[src/rtl/edge_pkg.sv]
// Shared types and constants for the edge event serializer slice.
package edge_pkg;

  localparam int NBITS = 8;
  localparam int IDW = $clog2(NBITS);

  typedef logic [IDW-1:0] lane_id_t;

  localparam logic [7:0] DROP_CNT_MAX = 8'hFF;

endpackage

[src/rtl/edge_rr_arbiter.sv]
// Combinational round-robin search: first set request bit strictly after `last`, wrapping.
import edge_pkg::*;

module edge_rr_arbiter #(
  parameter int NBITS = edge_pkg::NBITS,
  localparam int IDW = $clog2(NBITS)
) (
  input  logic [NBITS-1:0] req,
  input  logic [IDW-1:0]   last,
  output logic [NBITS-1:0] gnt,
  output logic [IDW-1:0]   gnt_idx,
  output logic             any
);

  always_comb begin
    int idx;
    logic [IDW-1:0] idx_w;
    gnt     = '0;
    gnt_idx = '0;
    any     = 1'b0;
    idx     = 0;
    idx_w   = '0;
    // Offsets 1..NBITS so the previously granted lane is visited last.
    for (int k = 1; k <= NBITS; k++) begin
      idx   = (int'(last) + k) % NBITS;
      idx_w = idx[IDW-1:0];
      if (!any && req[idx_w]) begin
        any        = 1'b1;
        gnt[idx_w] = 1'b1;
        gnt_idx    = idx_w;
      end
    end
  end

endmodule

[src/rtl/edge_event_serializer.sv]
// Serializes per-lane edge pulses into a round-robin valid/ready stream of lane IDs.
// Optional saturating drop counter (port drop_cnt) enabled by EDGE_SER_DROP_CNT_EN.
import edge_pkg::*;

module edge_event_serializer #(
  parameter int NBITS = edge_pkg::NBITS,
  localparam int IDW = $clog2(NBITS)
) (
  input  logic             clk,
  input  logic             reset,
  input  logic [NBITS-1:0] in_,
  output logic             out_val,
  input  logic             out_rdy,
  output logic [IDW-1:0]   out_id
`ifdef EDGE_SER_DROP_CNT_EN
  ,
  output logic [7:0]       drop_cnt
`endif
);

  localparam logic [IDW-1:0] LAST_RST = IDW'(NBITS - 1);

  logic [NBITS-1:0] pend_q, pend_d;
  logic             out_val_q, out_val_d;
  logic [IDW-1:0]   out_id_q, out_id_d;
  logic [IDW-1:0]   last_q, last_d;

  logic [NBITS-1:0] gnt;
  logic [IDW-1:0]   gnt_idx;
  logic             any;
  logic             slot_free;
  logic [NBITS-1:0] grant_vec;

  edge_rr_arbiter #(.NBITS(NBITS)) u_arb (
    .req     (pend_q),
    .last    (last_q),
    .gnt     (gnt),
    .gnt_idx (gnt_idx),
    .any     (any)
  );

  always_comb begin
    slot_free = !out_val_q || out_rdy;
    grant_vec = slot_free ? gnt : '0;
    // A lane granted and pulsing on the same edge re-arms instead of dropping.
    pend_d    = (pend_q & ~grant_vec) | in_;
    out_val_d = out_val_q;
    out_id_d  = out_id_q;
    last_d    = last_q;
    if (slot_free) begin
      out_val_d = any;
      if (any) begin
        out_id_d = gnt_idx;
        last_d   = gnt_idx;
      end
    end
  end

  always_ff @(posedge clk or negedge reset) begin
    if (!reset) begin
      pend_q    <= '0;
      out_val_q <= 1'b0;
      out_id_q  <= '0;
      last_q    <= LAST_RST;
    end else begin
      pend_q    <= pend_d;
      out_val_q <= out_val_d;
      out_id_q  <= out_id_d;
      last_q    <= last_d;
    end
  end

  assign out_val = out_val_q;
  assign out_id  = out_id_q;

`ifdef EDGE_SER_DROP_CNT_EN
  logic [NBITS-1:0] drop_vec;
  logic [7:0]       drop_cnt_q, drop_cnt_d;

  function automatic logic [7:0] sat_add(input logic [7:0] a, input int unsigned n);
    int unsigned s;
    s = 32'(a) + n;
    if (s > 32'(DROP_CNT_MAX)) return DROP_CNT_MAX;
    return s[7:0];
  endfunction

  always_comb begin
    drop_vec   = in_ & pend_q & ~grant_vec;
    drop_cnt_d = sat_add(drop_cnt_q, $countones(drop_vec));
  end

  always_ff @(posedge clk or negedge reset) begin
    if (!reset) drop_cnt_q <= '0;
    else        drop_cnt_q <= drop_cnt_d;
  end

  assign drop_cnt = drop_cnt_q;
`endif

endmodule
[config.mk]
export PLATFORM = ihp-sg13g2
export DESIGN_NAME = edge_event_serializer
export DESIGN_NICKNAME = d
export VERILOG_FILES = /design/src/rtl/edge_pkg.sv /design/src/rtl/edge_rr_arbiter.sv /design/src/rtl/edge_event_serializer.sv
export SDC_FILE = /design/constraint.sdc
export NUM_CORES = 1
export LEC_CHECK = 0
export ABC_AREA = 1
export BUFFER_PORTS_ARGS = -buffer_cell sg13g2_buf_2
export CAP_MARGIN = 20
export CORE_ASPECT_RATIO = 0.9
export CORE_UTILIZATION = 57
export CTS_BUF_LIST = sg13g2_buf_4 sg13g2_buf_8
export CTS_CLUSTER_SIZE = 5
export DETAILED_ROUTE_END_ITERATION = 12
export PLACE_DENSITY = 0.81
export SYNTH_ARGS = -nofsm -noshare
export SYNTH_HDL_FRONTEND = slang
export SYNTH_SLANG_ARGS = --single-unit
[constraint.sdc]
create_clock -name clk -period 1.6 [get_ports clk]
set_input_delay 0.48 -clock clk [delete_from_list [all_inputs] [get_ports clk]]
set_output_delay 0.48 -clock clk [all_outputs]
set_load 0.005 [all_outputs]
[ihp-sg13g2_excerpts/config.mk]
# From ihp-sg13g2/config.mk (excerpt)
# A value set with ?= is a default, which the design's own settings replace.
export DONT_USE_CELLS += \
sg13g2_lgcp_1 \
sg13g2_sighold \
sg13g2_slgcp_1 \
sg13g2_dfrbp_2
export CORE_MARGIN ?= 17.5
export PLACE_DENSITY ?= 0.65
export MIN_ROUTING_LAYER    ?= Metal2
export MAX_ROUTING_LAYER    ?= Metal5
[ihp-sg13g2_excerpts/tech.lef]
# From ihp-sg13g2/lef/sg13g2_tech.lef (excerpt)
LAYER Metal2
  TYPE ROUTING ;
  DIRECTION VERTICAL ;
  PITCH 0.48 ;
  WIDTH 0.20 ;
END Metal2
LAYER Metal3
  TYPE ROUTING ;
  DIRECTION HORIZONTAL ;
  PITCH 0.42 ;
  WIDTH 0.20 ;
END Metal3
LAYER Metal4
  TYPE ROUTING ;
  DIRECTION VERTICAL ;
  PITCH 0.48 ;
  WIDTH 0.20 ;
END Metal4
LAYER Metal5
  TYPE ROUTING ;
  DIRECTION HORIZONTAL ;
  PITCH 0.42 ;
  WIDTH 0.20 ;
END Metal5
# From ihp-sg13g2/lef/sg13g2_stdcell.lef (excerpt)
SITE CoreSite
  CLASS CORE ;
  SIZE 0.48 BY 3.78 ;
END CoreSite
[ihp-sg13g2_excerpts/setRC.tcl]
# From ihp-sg13g2/setRC.tcl (excerpt)
# kohm/um and pF/um, for estimates until the routed wires are extracted.
set_layer_rc -layer Metal2 -resistance 2.53519E-03 -capacitance 1.69121E-04
set_layer_rc -layer Metal3 -resistance 1.54329E-03 -capacitance 1.82832E-04
set_layer_rc -layer Metal4 -resistance 6.31424E-04 -capacitance 1.66454E-04
set_layer_rc -layer Metal5 -resistance 6.84051E-04 -capacitance 8.57431E-05
set_wire_rc -signal -resistance 2.07259E-03 -capacitance 1.73072E-04
set_wire_rc -clock -resistance 2.48603E-03 -capacitance 1.44812E-04
[ihp-sg13g2_excerpts/cells.lib]
/* Excerpt of the cell library that the flow read, with its values unchanged. Cells: for some kinds
   of gate, the type with the most instances after synthesis of run 1. Some cells of the worst setup
   path after layout of run 1 are included. Some of that path's arcs have their delay table, with
   only the index points near the path's slews and loads. Further tables are examples, with their
   first few index points only. Everything else is left out. */
/* ihp-sg13g2/lib/sg13g2_stdcell_typ_1p20V_25C.lib */
library (sg13g2_stdcell_typ_1p20V_25C) {
  delay_model : table_lookup;
  capacitive_load_unit (1,pf);
  leakage_power_unit : "1pW";
  time_unit : "1ns";
  voltage_unit : "1V";
  nom_temperature : 25;
  nom_voltage : 1.2;
  operating_conditions (sg13g2_stdcell_typ_1p20V_25C) {
    process : 1;
    temperature : 25;
    voltage : 1.2;
  }
  power_lut_template (POWER_7x7ds1) {
    variable_1 : input_transition_time;
    variable_2 : total_output_net_capacitance;
  }
  lu_table_template (TIMING_DELAY_7x7ds1) {
    variable_1 : input_net_transition;
    variable_2 : total_output_net_capacitance;
  }
  cell (sg13g2_a21oi_1) {
    area : 9.072;
    pin (Y) {
      direction : "output";
      function : "!((A1*A2)+B1)";
      timing () {
        related_pin : "A1";
        timing_sense : negative_unate;
        timing_type : combinational;
        cell_rise (TIMING_DELAY_7x7ds1) {
          index_1 ("0.0186, 0.0966");
          index_2 ("0.001, 0.0234");
          values ( \
            "0.0469102, 0.178703", \
            "0.0726478, 0.211162" \
          );
        }
      }
    }
    pin (A1) {
      direction : "input";
      capacitance : 0.00301392;
    }
    pin (A2) {
      direction : "input";
      capacitance : 0.00304949;
    }
    pin (B1) {
      direction : "input";
      capacitance : 0.00287829;
    }
  }
  cell (sg13g2_buf_8) {
    area : 23.5872;
    pin (X) {
      direction : "output";
      function : "A";
      timing () {
        related_pin : "A";
        timing_sense : positive_unate;
        timing_type : combinational;
        cell_rise (TIMING_DELAY_7x7ds1) {
          index_1 ("0.0186, 0.0966, 0.174");
          index_2 ("0.001, 0.1872");
          values ( \
            "0.0558704, 0.128711", \
            "0.0936785, 0.167695", \
            "0.118276, 0.194256" \
          );
        }
      }
    }
    pin (A) {
      direction : "input";
      capacitance : 0.00856578;
    }
  }
  cell (sg13g2_dfrbpq_2) {
    area : 50.8032;
    pin (Q) {
      direction : "output";
      function : "IQ";
      timing () {
        related_pin : "CLK";
        timing_sense : non_unate;
        timing_type : rising_edge;
        cell_rise (TIMING_DELAY_7x7ds1) {
          index_1 ("0.0186, 0.0966");
          index_2 ("0.001, 0.0468");
          values ( \
            "0.167479, 0.239245", \
            "0.205028, 0.276785" \
          );
        }
      }
    }
    pin (CLK) {
      direction : "input";
      capacitance : 0.00277906;
    }
    pin (D) {
      direction : "input";
      capacitance : 0.00142328;
    }
    pin (RESET_B) {
      direction : "input";
      capacitance : 0.00513072;
    }
    ff (IQ,IQN) {
      clear : "RESET_B'";
      clocked_on : "CLK";
      next_state : "D";
    }
  }
  cell (sg13g2_inv_1) {
    area : 5.4432;
    cell_leakage_power : 63.0032;
    pin (Y) {
      direction : "output";
      function : "!(A)";
      timing () {
        related_pin : "A";
        timing_sense : negative_unate;
        timing_type : combinational;
        cell_fall (TIMING_DELAY_7x7ds1) {
          index_1 ("0.0186, 0.0966");
          index_2 ("0.001, 0.0234");
          values ( \
            "0.0198838, 0.0721482", \
            "0.0396842, 0.11785" \
          );
        }
      }
    }
    pin (A) {
      direction : "input";
      capacitance : 0.00286745;
    }
  }
  cell (sg13g2_nand2_1) {
    area : 7.2576;
    cell_leakage_power : 81.2456;
    pin (Y) {
      direction : "output";
      function : "!(A*B)";
      internal_power () {
        related_pin : "B";
        rise_power (POWER_7x7ds1) {
          index_1 ("0.0186, 0.0966");
          index_2 ("0.001, 0.0234");
          values ( \
            "0.00191815, 0.00206323", \
            "0.00176814, 0.00192937" \
          );
        }
      }
    }
    pin (A) {
      direction : "input";
      capacitance : 0.00288593;
    }
    pin (B) {
      direction : "input";
      capacitance : 0.00297812;
    }
  }
  cell (sg13g2_nand2_2) {
    area : 10.8864;
    pin (Y) {
      direction : "output";
      function : "!(A*B)";
      timing () {
        related_pin : "A";
        timing_sense : negative_unate;
        timing_type : combinational;
        cell_rise (TIMING_DELAY_7x7ds1) {
          index_1 ("0.0186, 0.0966, 0.174");
          index_2 ("0.001, 0.0468, 0.078");
          values ( \
            "0.0204448, 0.0866931, 0.130066", \
            "0.0389719, 0.129352, 0.17423", \
            "0.0479238, 0.162963, 0.213153" \
          );
        }
      }
    }
    pin (A) {
      direction : "input";
      capacitance : 0.00559162;
    }
    pin (B) {
      direction : "input";
      capacitance : 0.00571313;
    }
  }
  cell (sg13g2_nor2_1) {
    area : 7.2576;
    cell_leakage_power : 82.9235;
    pin (Y) {
      direction : "output";
      function : "!(A+B)";
      internal_power () {
        related_pin : "B";
        rise_power (POWER_7x7ds1) {
          index_1 ("0.0186, 0.0966, 0.174");
          index_2 ("0.001, 0.0234");
          values ( \
            "0.00214703, 0.00254861", \
            "0.00206685, 0.00230515", \
            "0.00221496, 0.00228389" \
          );
        }
      }
    }
    pin (A) {
      direction : "input";
      capacitance : 0.00304068;
    }
    pin (B) {
      direction : "input";
      capacitance : 0.00291906;
    }
  }
  cell (sg13g2_nor2_2) {
    area : 10.8864;
    pin (Y) {
      direction : "output";
      function : "!(A+B)";
      timing () {
        related_pin : "B";
        timing_sense : negative_unate;
        timing_type : combinational;
        cell_fall (TIMING_DELAY_7x7ds1) {
          index_1 ("0.0186, 0.0966");
          index_2 ("0.001, 0.0234, 0.039");
          values ( \
            "0.0197571, 0.0476104, 0.0650549", \
            "0.0386333, 0.0870498, 0.10944" \
          );
        }
      }
    }
    pin (A) {
      direction : "input";
      capacitance : 0.00580332;
    }
    pin (B) {
      direction : "input";
      capacitance : 0.00560432;
    }
  }
  cell (sg13g2_xnor2_1) {
    area : 14.5152;
    pin (Y) {
      direction : "output";
      function : "!(A^B)";
      timing () {
        related_pin : "A";
        timing_sense : non_unate;
        timing_type : combinational;
        cell_rise (TIMING_DELAY_7x7ds1) {
          index_1 ("0.0186, 0.0966, 0.174");
          index_2 ("0.001, 0.0234");
          values ( \
            "0.0543961, 0.186415", \
            "0.0819378, 0.218583", \
            "0.0990472, 0.246367" \
          );
        }
      }
    }
    pin (A) {
      direction : "input";
      capacitance : 0.00562179;
    }
    pin (B) {
      direction : "input";
      capacitance : 0.00508831;
    }
  }
}
### The excerpt's cells in the synthesized netlist of run 1

Instances and area:

| cell | number | total area (µm²) |
|---|---|---|
| nand2_1 | 129 | 936.2 |
| nor2_1 | 53 | 384.7 |
| inv_1 | 27 | 147.0 |
| xnor2_1 | 4 | 58.1 |
| nand2_2 | 4 | 43.5 |
| a21oi_1 | 4 | 36.3 |
| nor2_2 | 2 | 21.8 |
| buf_8 | 1 | 23.6 |
| types not in the excerpt (18) | 105 | 1603.9 |
| total | 329 | 3255.0 |

### Slew, load and delay along the final worst setup path of run 1

Extracted parasitics: loads include the wires, and delays are computed at the effective capacitance, not at the whole load.

| launch | value |
|---|---|
| path kind | register to register |
| launch clock arrival | 0.1812 ns |

Arcs:

| cell | arc | edges | input wire delay (ns) | slew at the input (ns) | fanout | output load (pF) | arc delay (ns) | output arrival (ns) |
|---|---|---|---|---|---|---|---|---|
| dfrbpq_2 | CLK->Q | rise->rise | 0.0000 | 0.0369 | 5 | 0.0441 | 0.2436 | 0.4248 |
| xnor2_1 | A->Y | rise->rise | 0.0004 | 0.0990 | 1 | 0.0113 | 0.1454 | 0.5706 |
| buf_8 | A->X | rise->rise | 0.0001 | 0.1224 | 5 | 0.0531 | 0.1225 | 0.6932 |
| buf_8 | A->X | rise->rise | 0.0003 | 0.0421 | 1 | 0.0088 | 0.0703 | 0.7638 |
| nand2_2 | B->Y | rise->fall | 0.0001 | 0.0192 | 1 | 0.0065 | 0.0456 | 0.8095 |
| nand2_2 | B->Y | fall->rise | 0.0001 | 0.0383 | 2 | 0.0112 | 0.0464 | 0.8560 |
| nor2_2 | B->Y | rise->fall | 0.0001 | 0.0383 | 1 | 0.0089 | 0.0362 | 0.8922 |
| nor2_2 | A->Y | fall->rise | 0.0001 | 0.0339 | 2 | 0.0102 | 0.0718 | 0.9642 |
| buf_2 | A->X | rise->rise | 0.0000 | 0.0626 | 4 | 0.0182 | 0.1037 | 1.0679 |
| nand2b_2 | A_N->Y | rise->rise | 0.0001 | 0.0483 | 7 | 0.0327 | 0.1300 | 1.1981 |
| buf_1 | A->X | rise->rise | 0.0008 | 0.0812 | 1 | 0.0058 | 0.0906 | 1.2894 |
| inv_1 | A->Y | rise->fall | 0.0001 | 0.0348 | 3 | 0.0148 | 0.0594 | 1.3489 |
| a21oi_1 | A1->Y | fall->rise | 0.0000 | 0.0532 | 1 | 0.0035 | 0.0732 | 1.4220 |
| nand2_1 | A->Y | rise->fall | 0.0000 | 0.0640 | 1 | 0.0036 | 0.0555 | 1.4775 |
| nor2b_1 | A->Y | fall->rise | 0.0000 | 0.0401 | 1 | 0.0029 | 0.0533 | 1.5309 |
| nor2b_1 | B_N->Y | rise->rise | 0.0000 | 0.0462 | 1 | 0.0171 | 0.1777 | 1.7086 |
| nand2_2 | A->Y | rise->fall | 0.0004 | 0.1549 | 1 | 0.0074 | 0.0771 | 1.7862 |
| nand2_2 | A->Y | fall->rise | 0.0001 | 0.0557 | 1 | 0.0084 | 0.0418 | 1.8281 |
| nand2_2 | A->Y | rise->fall | 0.0001 | 0.0585 | 1 | 0.0120 | 0.0652 | 1.8933 |
| nand2_2 | A->Y | fall->rise | 0.0003 | 0.0523 | 1 | 0.0046 | 0.0346 | 1.9281 |

| at the end point | value |
|---|---|
| data arrival time | 1.9282 ns |
| data required time | 1.6681 ns |
| path slack | -0.2601 ns |

==> reports/results.ini, run 1 <==
[routing]
wl_metal2_mm = 4.529
wirelength_mm = 9.398
metal4_length_mm = 1.098
wl_per_cell_um = 21.12
dr.pass1.iters = 4
drcViolationCount = 0
vias = 2649
vias_per_cell = 5.953
wl_metal3_mm = 3.752
first_iter_violations = 263
drtAntennaViolNets = 0

[critical_path]
reg2reg_to = pend_q[3]$_DFF_PN0_
arrival_ps = 1930
r2r_setup_slack_ps = -260
r2r_cells = 19
required_ps = 1670
cp_max_fo = 7
worstSetupPathType = reg2reg
start_kind = register
r2r-start = last_q[0]$_DFFE_PN1P_
cp-end-kind = register

[cells_and_area]
layout-area-overhead-vs-synth_pct = 40.08
antennaDiodeCount = 0
layout-drive-gt1-share = 0.2629
nFillCells = 187
fin_nets = 457
fin_area_sq_um = 4560

[die]
die_y_um = 106.7
core_area_sq_um = 5389
num_rows = 18
ios = 15
dieWidth_um = 114.7
start_util = 0.6040
die_area_sq_um = 12230
taps = 0

[synth]
synth_flop_cell = dfrbpq_1
synth.net_count = 340
yosys_warnings = 1
seq_area_frac_synth = 0.2258
syn-instance-count = 329
synth.cell_area_sq_um = 3255
yosysUniqueCellTypes = 26
synth_seq_cells = 15
syn_avg_cell_area_sq_um = 9.894

[timing]
fin_ws_ps = -260.1
finalWorstPathRequiredPeriod_ps = 1860
tightest_slew_ps = 331.5
fin_crit_sh = 1.163
drv_fanout = 0
rsz0062_at_grt = yes
clock_skew_ps = 5.448
max-slew-margin-rel = 0.8678
hold_viol_final = 0
drv_slew = 0
max_freq_ghz = 0.5376
setup_violations = 15

[hold_path]
holdPathEnd = out_id[0]$_DFFE_PN0P_
min_from = out_id[0]$_DFFE_PN0P_
holdPathStages = 2
hold_class = reg2reg

[clocking]
cts_buffers = 5
clock_latency_ps = 180
clock_sinks = 15
cts-htree-levels = 2
tritoncts = built
holdBufCountCts = 0
cts.clk_slew.worst_paths_ps = 40
cts-root-buf = buf_4
clockBufferDepth = 2

[run_status]
violations = negative setup slack
status = finished, violations left

[placed_design]
port-buffer-count = 14
gp_congestion = 0.4914
hpwlAfterDp_mm = 6.337
placed_area_sq_um = 3957
dp_slack_ps = -302.5

[grt]
antenna_found_initial = 0
grt_max_degree = 9
use_metal2 = 0.2538
grt_first_pass_wirelength_mm = 13.80
grtUsagemetal4 = 0.002372
metal3_usage = 0.1582
top_usage_layer = Metal2
track_usage = 0.1007
grt_overflow = 0
grt_pass1_vias = 2360

[flow_run]
drv_cap = 0

-- placed cells by master, fill, tap and decap left out, drive strengths merged --
cell | synthesis | routed
dfrbpq | 15 | 15
a22oi | 1 | 1
mux2 | 1 | 1
nand2 | 133 | 133
nand4 | 1 | 1
a21oi | 4 | 4
nand3b | 1 | 1
inv | 31 | 32
nor2 | 55 | 55
o21ai | 4 | 4
buf | 7 | 122
nand3 | 34 | 34
xnor2 | 4 | 4
nor3 | 14 | 14
nand2b | 12 | 12
a21o | 2 | 2
nor2b | 10 | 10
-- cell usage after synthesis, types with 3 or more instances --
library cell	number	area share
a21oi_1	4	0.011
buf_2	3	0.0084
dfrbpq_1	15	0.23
inv_1	27	0.045
nand2_1	129	0.29
nand2_2	4	0.013
nand2b_1	11	0.031
nand3_1	34	0.095
nor2_1	53	0.12
nor2b_1	10	0.028
nor3_1	12	0.033
o21ai_1	4	0.011
xnor2_1	4	0.018
-- cell type report --
| class | instances | area, sq um | area share |
|---|---|---|---|
| clock buffer | 5 | 72.58 | 0.01592 |
| clock inverter | 1 | 5.443 | 0.001194 |
| inverter | 31 | 205.0 | 0.04497 |
| multi-input combinational | 276 | 2488 | 0.5456 |
| sequential | 15 | 738.5 | 0.1620 |
| timing repair buffer | 117 | 1051 | 0.2304 |
-- metrics by stage --
step | util | hold WS [ps] | cells | setup TNS [ps]
after floorplan | - | 274.2 | 329 | -1036
after global placement | 0.7343 | 284.1 | 418 | -2223
after detailed placement | 0.7343 | 289.4 | 418 | -3858
after CTS | 0.7875 | 300.3 | 441 | -1991
after global routing | 0.8461 | 314.2 | 445 | -4781
final | 0.8461 | 296.6 | 445 | -2980
-- timing repair --
item | 4_1_cts | 5_1_grt
setup endpoints to repair | 15 | 15
gates resized for setup | 24 | 59
pin swaps | 11 | 20
setup buffers | 17 | 7
-- per-layer routing --
metal	share of wire	up-vias
Metal3	0.40	212
Metal4	0.12	3
Metal5	0.0018	-
Metal1	-	1269
Metal2	0.48	1165
-- critical path, cell delays in order (launching register included) --
cell,delay [ps]
dfrbpq_2,240
xnor2_1,150
buf_8,120
buf_8,70
nand2_2,50
nand2_2,50
nor2_2,40
nor2_2,70
buf_2,100
nand2b_2,130
buf_1,90
inv_1,60
a21oi_1,70
nand2_1,60
nor2b_1,50
nor2b_1,180
nand2_2,80
nand2_2,40
nand2_2,70
nand2_2,30
-- how the worst max path moves through the flow --
stage / slack (ps) / to / startpoint
after floorplan: -110 / pend_q[1]$_DFF_PN0_ / last_q[0]$_DFFE_PN1P_
after global placement: -200 / out_id[2]$_DFFE_PN0P_ / last_q[0]$_DFFE_PN1P_
after detailed placement: -300 / out_id[2]$_DFFE_PN0P_ / last_q[0]$_DFFE_PN1P_
after CTS: -170 / pend_q[1]$_DFF_PN0_ / last_q[0]$_DFFE_PN1P_
after global routing: -380 / pend_q[3]$_DFF_PN0_ / last_q[1]$_DFFE_PN1P_
final: -260 / pend_q[3]$_DFF_PN0_ / last_q[0]$_DFFE_PN1P_
-- state kept, by name, summed over array words and instances, names as in the netlist --
register	count
out_val	1
pend_q	8
out_id	3
last_q	3
-- kinds of logic (layout without fill, tap and decap cells) --
logic type | after synthesis | count (layout) | share of synthesized area
AND/OR/NAND/NOR | 260 | 260 | 0.6343
AO/OA/AOI/OAI | 11 | 11 | 0.03343
buffers and inverters | 38 | 154 | 0.08306
multiplexers | 1 | 1 | 0.005574
XOR/XNOR | 4 | 4 | 0.01784
flip-flops | 15 | 15 | 0.2258
Power of run 1 is not shown: default switching activity piles up to over one toggle a cycle in this logic, so the estimate is an artifact.
==> run 2: changes to the inputs <==
--- a/config.mk
+++ b/config.mk
@@ -9,11 +9,11 @@
 export BUFFER_PORTS_ARGS = -buffer_cell sg13g2_buf_2
 export CAP_MARGIN = 20
 export CORE_ASPECT_RATIO = 0.9
-export CORE_UTILIZATION = 57
+export CORE_UTILIZATION = 60
 export CTS_BUF_LIST = sg13g2_buf_4 sg13g2_buf_8
 export CTS_CLUSTER_SIZE = 5
 export DETAILED_ROUTE_END_ITERATION = 12
-export PLACE_DENSITY = 0.81
+export PLACE_DENSITY = 0.82
 export SYNTH_ARGS = -nofsm -noshare
 export SYNTH_HDL_FRONTEND = slang
 export SYNTH_SLANG_ARGS = --single-unit
==> constraint.sdc (replaced) <==
create_clock -name clk -period 2.3 [get_ports clk]
set_input_delay 0.69 -clock clk [delete_from_list [all_inputs] [get_ports clk]]
set_output_delay 0.69 -clock clk [all_outputs]
set_load 0.005 [all_outputs]
==> run 2 against run 1 <==
The flow now finishes without violations. Worst setup slack better by 450 ps. Core utilization is 18 points lower. First-iteration DRC count shrank 43%. Routed wire length decreased by 24%. Via count decreased by 21%. Clock-buffer cell count stayed put. Hold slack barely moved. Clock skew shrank 1.9 ps. Non-clock buffer count shrank 88. Largest cell class unchanged. Highest routed layer is now Metal4.
==> reports/results.ini, run 2 (same netlist as run 1, synthesis figures left out) <==
[critical_path]
crit_family = simple AND/OR/NAND/NOR gates
arrival_ps = 2170
r2r-start = last_q[1]$_DFFE_PN1P_
cp_slowest_cell = dfrbpq_1
worstSetupPathType = reg2reg
cp_max_fo = 8
critPathBufInv = 5
reg2reg_to = out_id[2]$_DFFE_PN0P_
start_kind = register
required_ps = 2360
cp-end-kind = register
slowest_delay_ps = 260
r2r_cells = 16
startpoint = last_q[1]$_DFFE_PN1P_
r2r_setup_slack_ps = 190
cp_cell_sequence = buf_2 -> nor2_1 -> nor2_1 -> inv_1 -> nand3_1 -> nand2_2 -> nor2_2 -> nand3_1 -> buf_2 -> nor3_2 -> inv_1 -> nor2_2 -> nand2b_2 -> nand2_2 -> inv_4 -> mux2_1

[die]
num_rows = 18
ios = 15
taps = 0
start_util = 0.6190
dieWidth_um = 112.6
die_y_um = 104.9
core_area_sq_um = 5258
die_area_sq_um = 11810

[grt]
grt_pass1_vias = 2036
grt_max_degree = 9
grt_first_pass_wirelength_mm = 11.73
track_usage = 0.08621
antenna_found_initial = 0
grt_overflow = 0

[timing]
clock_skew_ps = 3.534
tns_ps = 0
fin_crit_sh = 0.9172
finalWorstPathRequiredPeriod_ps = 2109
drv_slew = 0
hold_viol_final = 0
tightest_slew_ps = 482.2
setup_violations = 0
max_freq_ghz = 0.4740
drv_fanout = 0
rsz0062_at_grt = no
max-slew-margin-rel = 0.8077

[clocking]
cts-htree-levels = 2
clock_latency_ps = 180
cts-root-buf = buf_4
clock_sinks = 15
cts_buffers = 5
cts.clk_slew.worst_paths_ps = 30
clockBufferDepth = 2
tritoncts = built

[cells_and_area]
layout-area-overhead-vs-synth_pct = 7.079
regMostFlops = pend_q
largest_reg_flops = 8
antennaDiodeCount = 0
layout_commonest_cell = nand2_1
layout-drive-gt1-share = 0.09524
fin_nets = 369
final_cell_mix = 129 x nand2_1, 53 x nor2_1, 34 x nand3_1, 28 x inv_1, 16 x buf_2

[hold_path]
holdPathEnd = out_id[0]$_DFFE_PN0P_
hold_class = reg2reg
min_from = out_id[0]$_DFFE_PN0P_
holdPathStages = 2

[routing]
first_iter_violations = 149
vias = 2093
drcViolationCount = 0
vias_per_cell = 5.863
wl_per_cell_um = 19.90
wirelength_mm = 7.104
dr.pass1.iters = 4
drtAntennaViolNets = 0

[placed_design]
port-buffer-count = 14
hpwlAfterDp_mm = 5.679
gp_congestion = 0.4875

[run_status]
status = finished clean

[flow_run]
drv_cap = 0

## run 2: changes by cell type in the layout (fill, tap and decap cells not counted), sizes merged
cell / previous run / this run
buf: 122 / 34
## run 2: layer usage
metal | vias to the layer above | routed length [um] | GRT usage
Metal1 | 1087 | - | -
Metal2 | 942 | 3533 | 0.2106
Metal3 | 64 | 3238 | 0.1422
Metal4 | 0 | 332 | 0
Metal5 | - | 0 | 0
## run 2: layout make-up
type	count	area, sq um
Clock buffer	5	72.58
Clock inverter	1	5.443
Fill cell	334	1773
Inverter	31	183.3
Multi-Input combinational cell	276	2250
Sequential cell	15	734.8
Timing Repair Buffer	29	239.5
## run 2: worst max-delay path by stage
stage,endpoint,slack [ps],cells past startpoint
6_report,out_id[2]$_DFFE_PN0P_,190,16
2_1_floorplan,pend_q[1]$_DFF_PN0_,590,17
3_5_place_dp,out_id[2]$_DFFE_PN0P_,180,15
4_1_cts,out_id[2]$_DFFE_PN0P_,160,15
3_3_place_gp,out_id[2]$_DFFE_PN0P_,230,14
5_1_grt,pend_q[7]$_DFF_PN0_,30,16
## run 2: worst min-delay path, delay by kind of cell, from the launching register on
| family | cells | cell delay [ps] |
|---|---|---|
| and+or+nand+nor | 2 | 90 |
| DFF | 1 | 180 |
## run 2: what timing repair did
item                       CTS  global route
setup endpoints to repair    0            13
setup buffers                0             1
resized for setup            0             1
hold buffers                 0             0
## run 2: stage by stage
step                      instances  area, sq um  utilization  setup WS [ps]  hold WS [ps]
final                           357         3485       0.6629          190.5         296.5
after global routing            357         3485       0.6629          27.55         323.2
after CTS                       356         3475       0.6608          160.7         299.0
after detailed placement        350         3397       0.6460          177.7         287.2
after global placement          350         3397       0.6460          231.0         286.2
after floorplan                 329         3255            -          591.9         274.2
Power of run 2 is left out for the same reason.
==> run 3: changes to the inputs <==
--- a/config.mk
+++ b/config.mk
@@ -9,11 +9,11 @@
 export BUFFER_PORTS_ARGS = -buffer_cell sg13g2_buf_2
 export CAP_MARGIN = 20
 export CORE_ASPECT_RATIO = 0.9
-export CORE_UTILIZATION = 60
+export CORE_UTILIZATION = 39
 export CTS_BUF_LIST = sg13g2_buf_4 sg13g2_buf_8
 export CTS_CLUSTER_SIZE = 5
 export DETAILED_ROUTE_END_ITERATION = 12
-export PLACE_DENSITY = 0.82
+export PLACE_DENSITY = 0.57
 export SYNTH_ARGS = -nofsm -noshare
 export SYNTH_HDL_FRONTEND = slang
 export SYNTH_SLANG_ARGS = --single-unit
==> run 3 against run 2 <==
Clock skew barely moved. Clock-buffer cell count did not move. Via count barely moved. Sequential share of layout area fell by 0.39 points. Highest routed layer unchanged. Worst setup slack improved by 21 ps. Critical endpoint unchanged. Non-clock buffer count rose by 8. Register-to-register slack improved by 20 ps.
==> reports/results.ini, run 3 (same netlist as run 1, synthesis figures left out) <==
[timing]
hold_viol_final = 0
drv_slew = 0
setup_violations = 0
max_freq_ghz = 0.4789
drv_fanout = 0
fin_ws_ps = 212.0
max-slew-margin-rel = 0.7914
timing.hold.ws_ps = 304.6
fin_crit_sh = 0.9078
tns_ps = 0
tightest_slew_ps = 523.1
clock_skew_ps = 3.763
finalWorstPathRequiredPeriod_ps = 2088
rsz0062_at_grt = no

[clocking]
clockBufferDepth = 2
cts-root-buf = buf_4
postCtsSetupBuffers = 0
clock_latency_ps = 180
cts-htree-levels = 2
clock_sinks = 15
cts.clk_slew.worst_paths_ps = 40
cts_buffers = 5
tritoncts = built

[grt]
antenna_found_initial = 0
grt_pass1_vias = 2051
grt_overflow = 0
grt_max_degree = 9
track_usage = 0.06459
grt_first_pass_wirelength_mm = 11.92

[cells_and_area]
regMostFlops = pend_q
fin_nets = 377
antennaDiodeCount = 0
final_cell_mix = 129 x nand2_1, 52 x nor2_1, 34 x nand3_1, 28 x inv_1, 22 x buf_1
layout-area-overhead-vs-synth_pct = 9.086
layout_commonest_cell = nand2_1
layout-drive-gt1-share = 0.09315
nFillCells = 558
largest_reg_flops = 8

[critical_path]
r2r_cells = 15
arrival_ps = 2150
cp-end-kind = register
required_ps = 2360
cp_max_fo = 8
worstSetupPathType = reg2reg
start_kind = register

[routing]
wl_per_cell_um = 19.62
drtAntennaViolNets = 0
drcViolationCount = 0
vias = 2092
first_iter_violations = 82
vias_per_cell = 5.732
wirelength_mm = 7.160
dr.pass1.iters = 4

[die]
taps = 0
num_rows = 22
die_y_um = 121.7
start_util = 0.4077
core_area_sq_um = 7983
ios = 15
dieWidth_um = 131.3
die_area_sq_um = 15980

[placed_design]
port-buffer-count = 14
gp_congestion = 0.4898
dp_slack_ps = 163.4
hpwlAfterDp_mm = 5.982

[hold_path]
hold_class = reg2reg
holdPathStages = 2

[flow_run]
drv_cap = 0

[run_status]
status = finished clean

## run 3: worst max-delay path, stage by stage (launching register included)
cell      delay, ps
dfrbpq_1        250
xnor2_1         200
inv_2           120
nand2_1          70
nand2_1          70
nor2_1           50
nor2_1          160
nand3_1         170
buf_4           120
nor3_2          140
inv_1            80
nor2_2          140
nand2b_2         80
nand2_2         110
inv_4            60
mux2_1          140
## run 3: final cells by class
cell class | instances | area (sq um) | share of cell area
sequential | 15 | 734.8 | 0.2069
inverter | 31 | 183.3 | 0.05161
clock buffer | 5 | 72.58 | 0.02044
timing repair buffer | 37 | 301.2 | 0.08482
clock inverter | 1 | 5.443 | 0.001533
multi-input combinational | 276 | 2253 | 0.6346
## run 3: metal layers
layer   wire length (um)  GRT usage  part of all wire
Metal2              3493     0.1597              0.49
Metal3              3393     0.1065              0.47
Metal4               273          0             0.038
Metal5                 0          0                 0
## run 3: path summary, 6_finish.rpt
kind                                       start               endpoint  slack (ps)
max                        last_q[0]$_DFFE_PN1P_  out_id[2]$_DFFE_PN0P_         210
min                        out_id[1]$_DFFE_PN0P_  out_id[1]$_DFFE_PN0P_         300
max reg2reg                last_q[0]$_DFFE_PN1P_  out_id[2]$_DFFE_PN0P_         210
min reg2reg                out_id[1]$_DFFE_PN0P_  out_id[1]$_DFFE_PN0P_         300
max in group asynchronous                  reset    pend_q[2]$_DFF_PN0_        1230
min in group asynchronous                  reset    pend_q[4]$_DFF_PN0_         760
## run 3: what timing repair did
action / in CTS / in global routing
hold buffers: 0 / 0
resized for setup: 0 / 1
endpoints found under the setup margin: 0 / 9
## run 3: metrics by stage
stage,area [sq um],std cells,utilization
2_1_floorplan,3255,329,-
3_3_place_gp,3469,359,0.4345
3_5_place_dp,3469,359,0.4345
4_1_cts,3547,365,0.4443
5_1_grt,3551,365,0.4448
6_report,3551,365,0.4448
Power of run 3 is left out for the same reason.
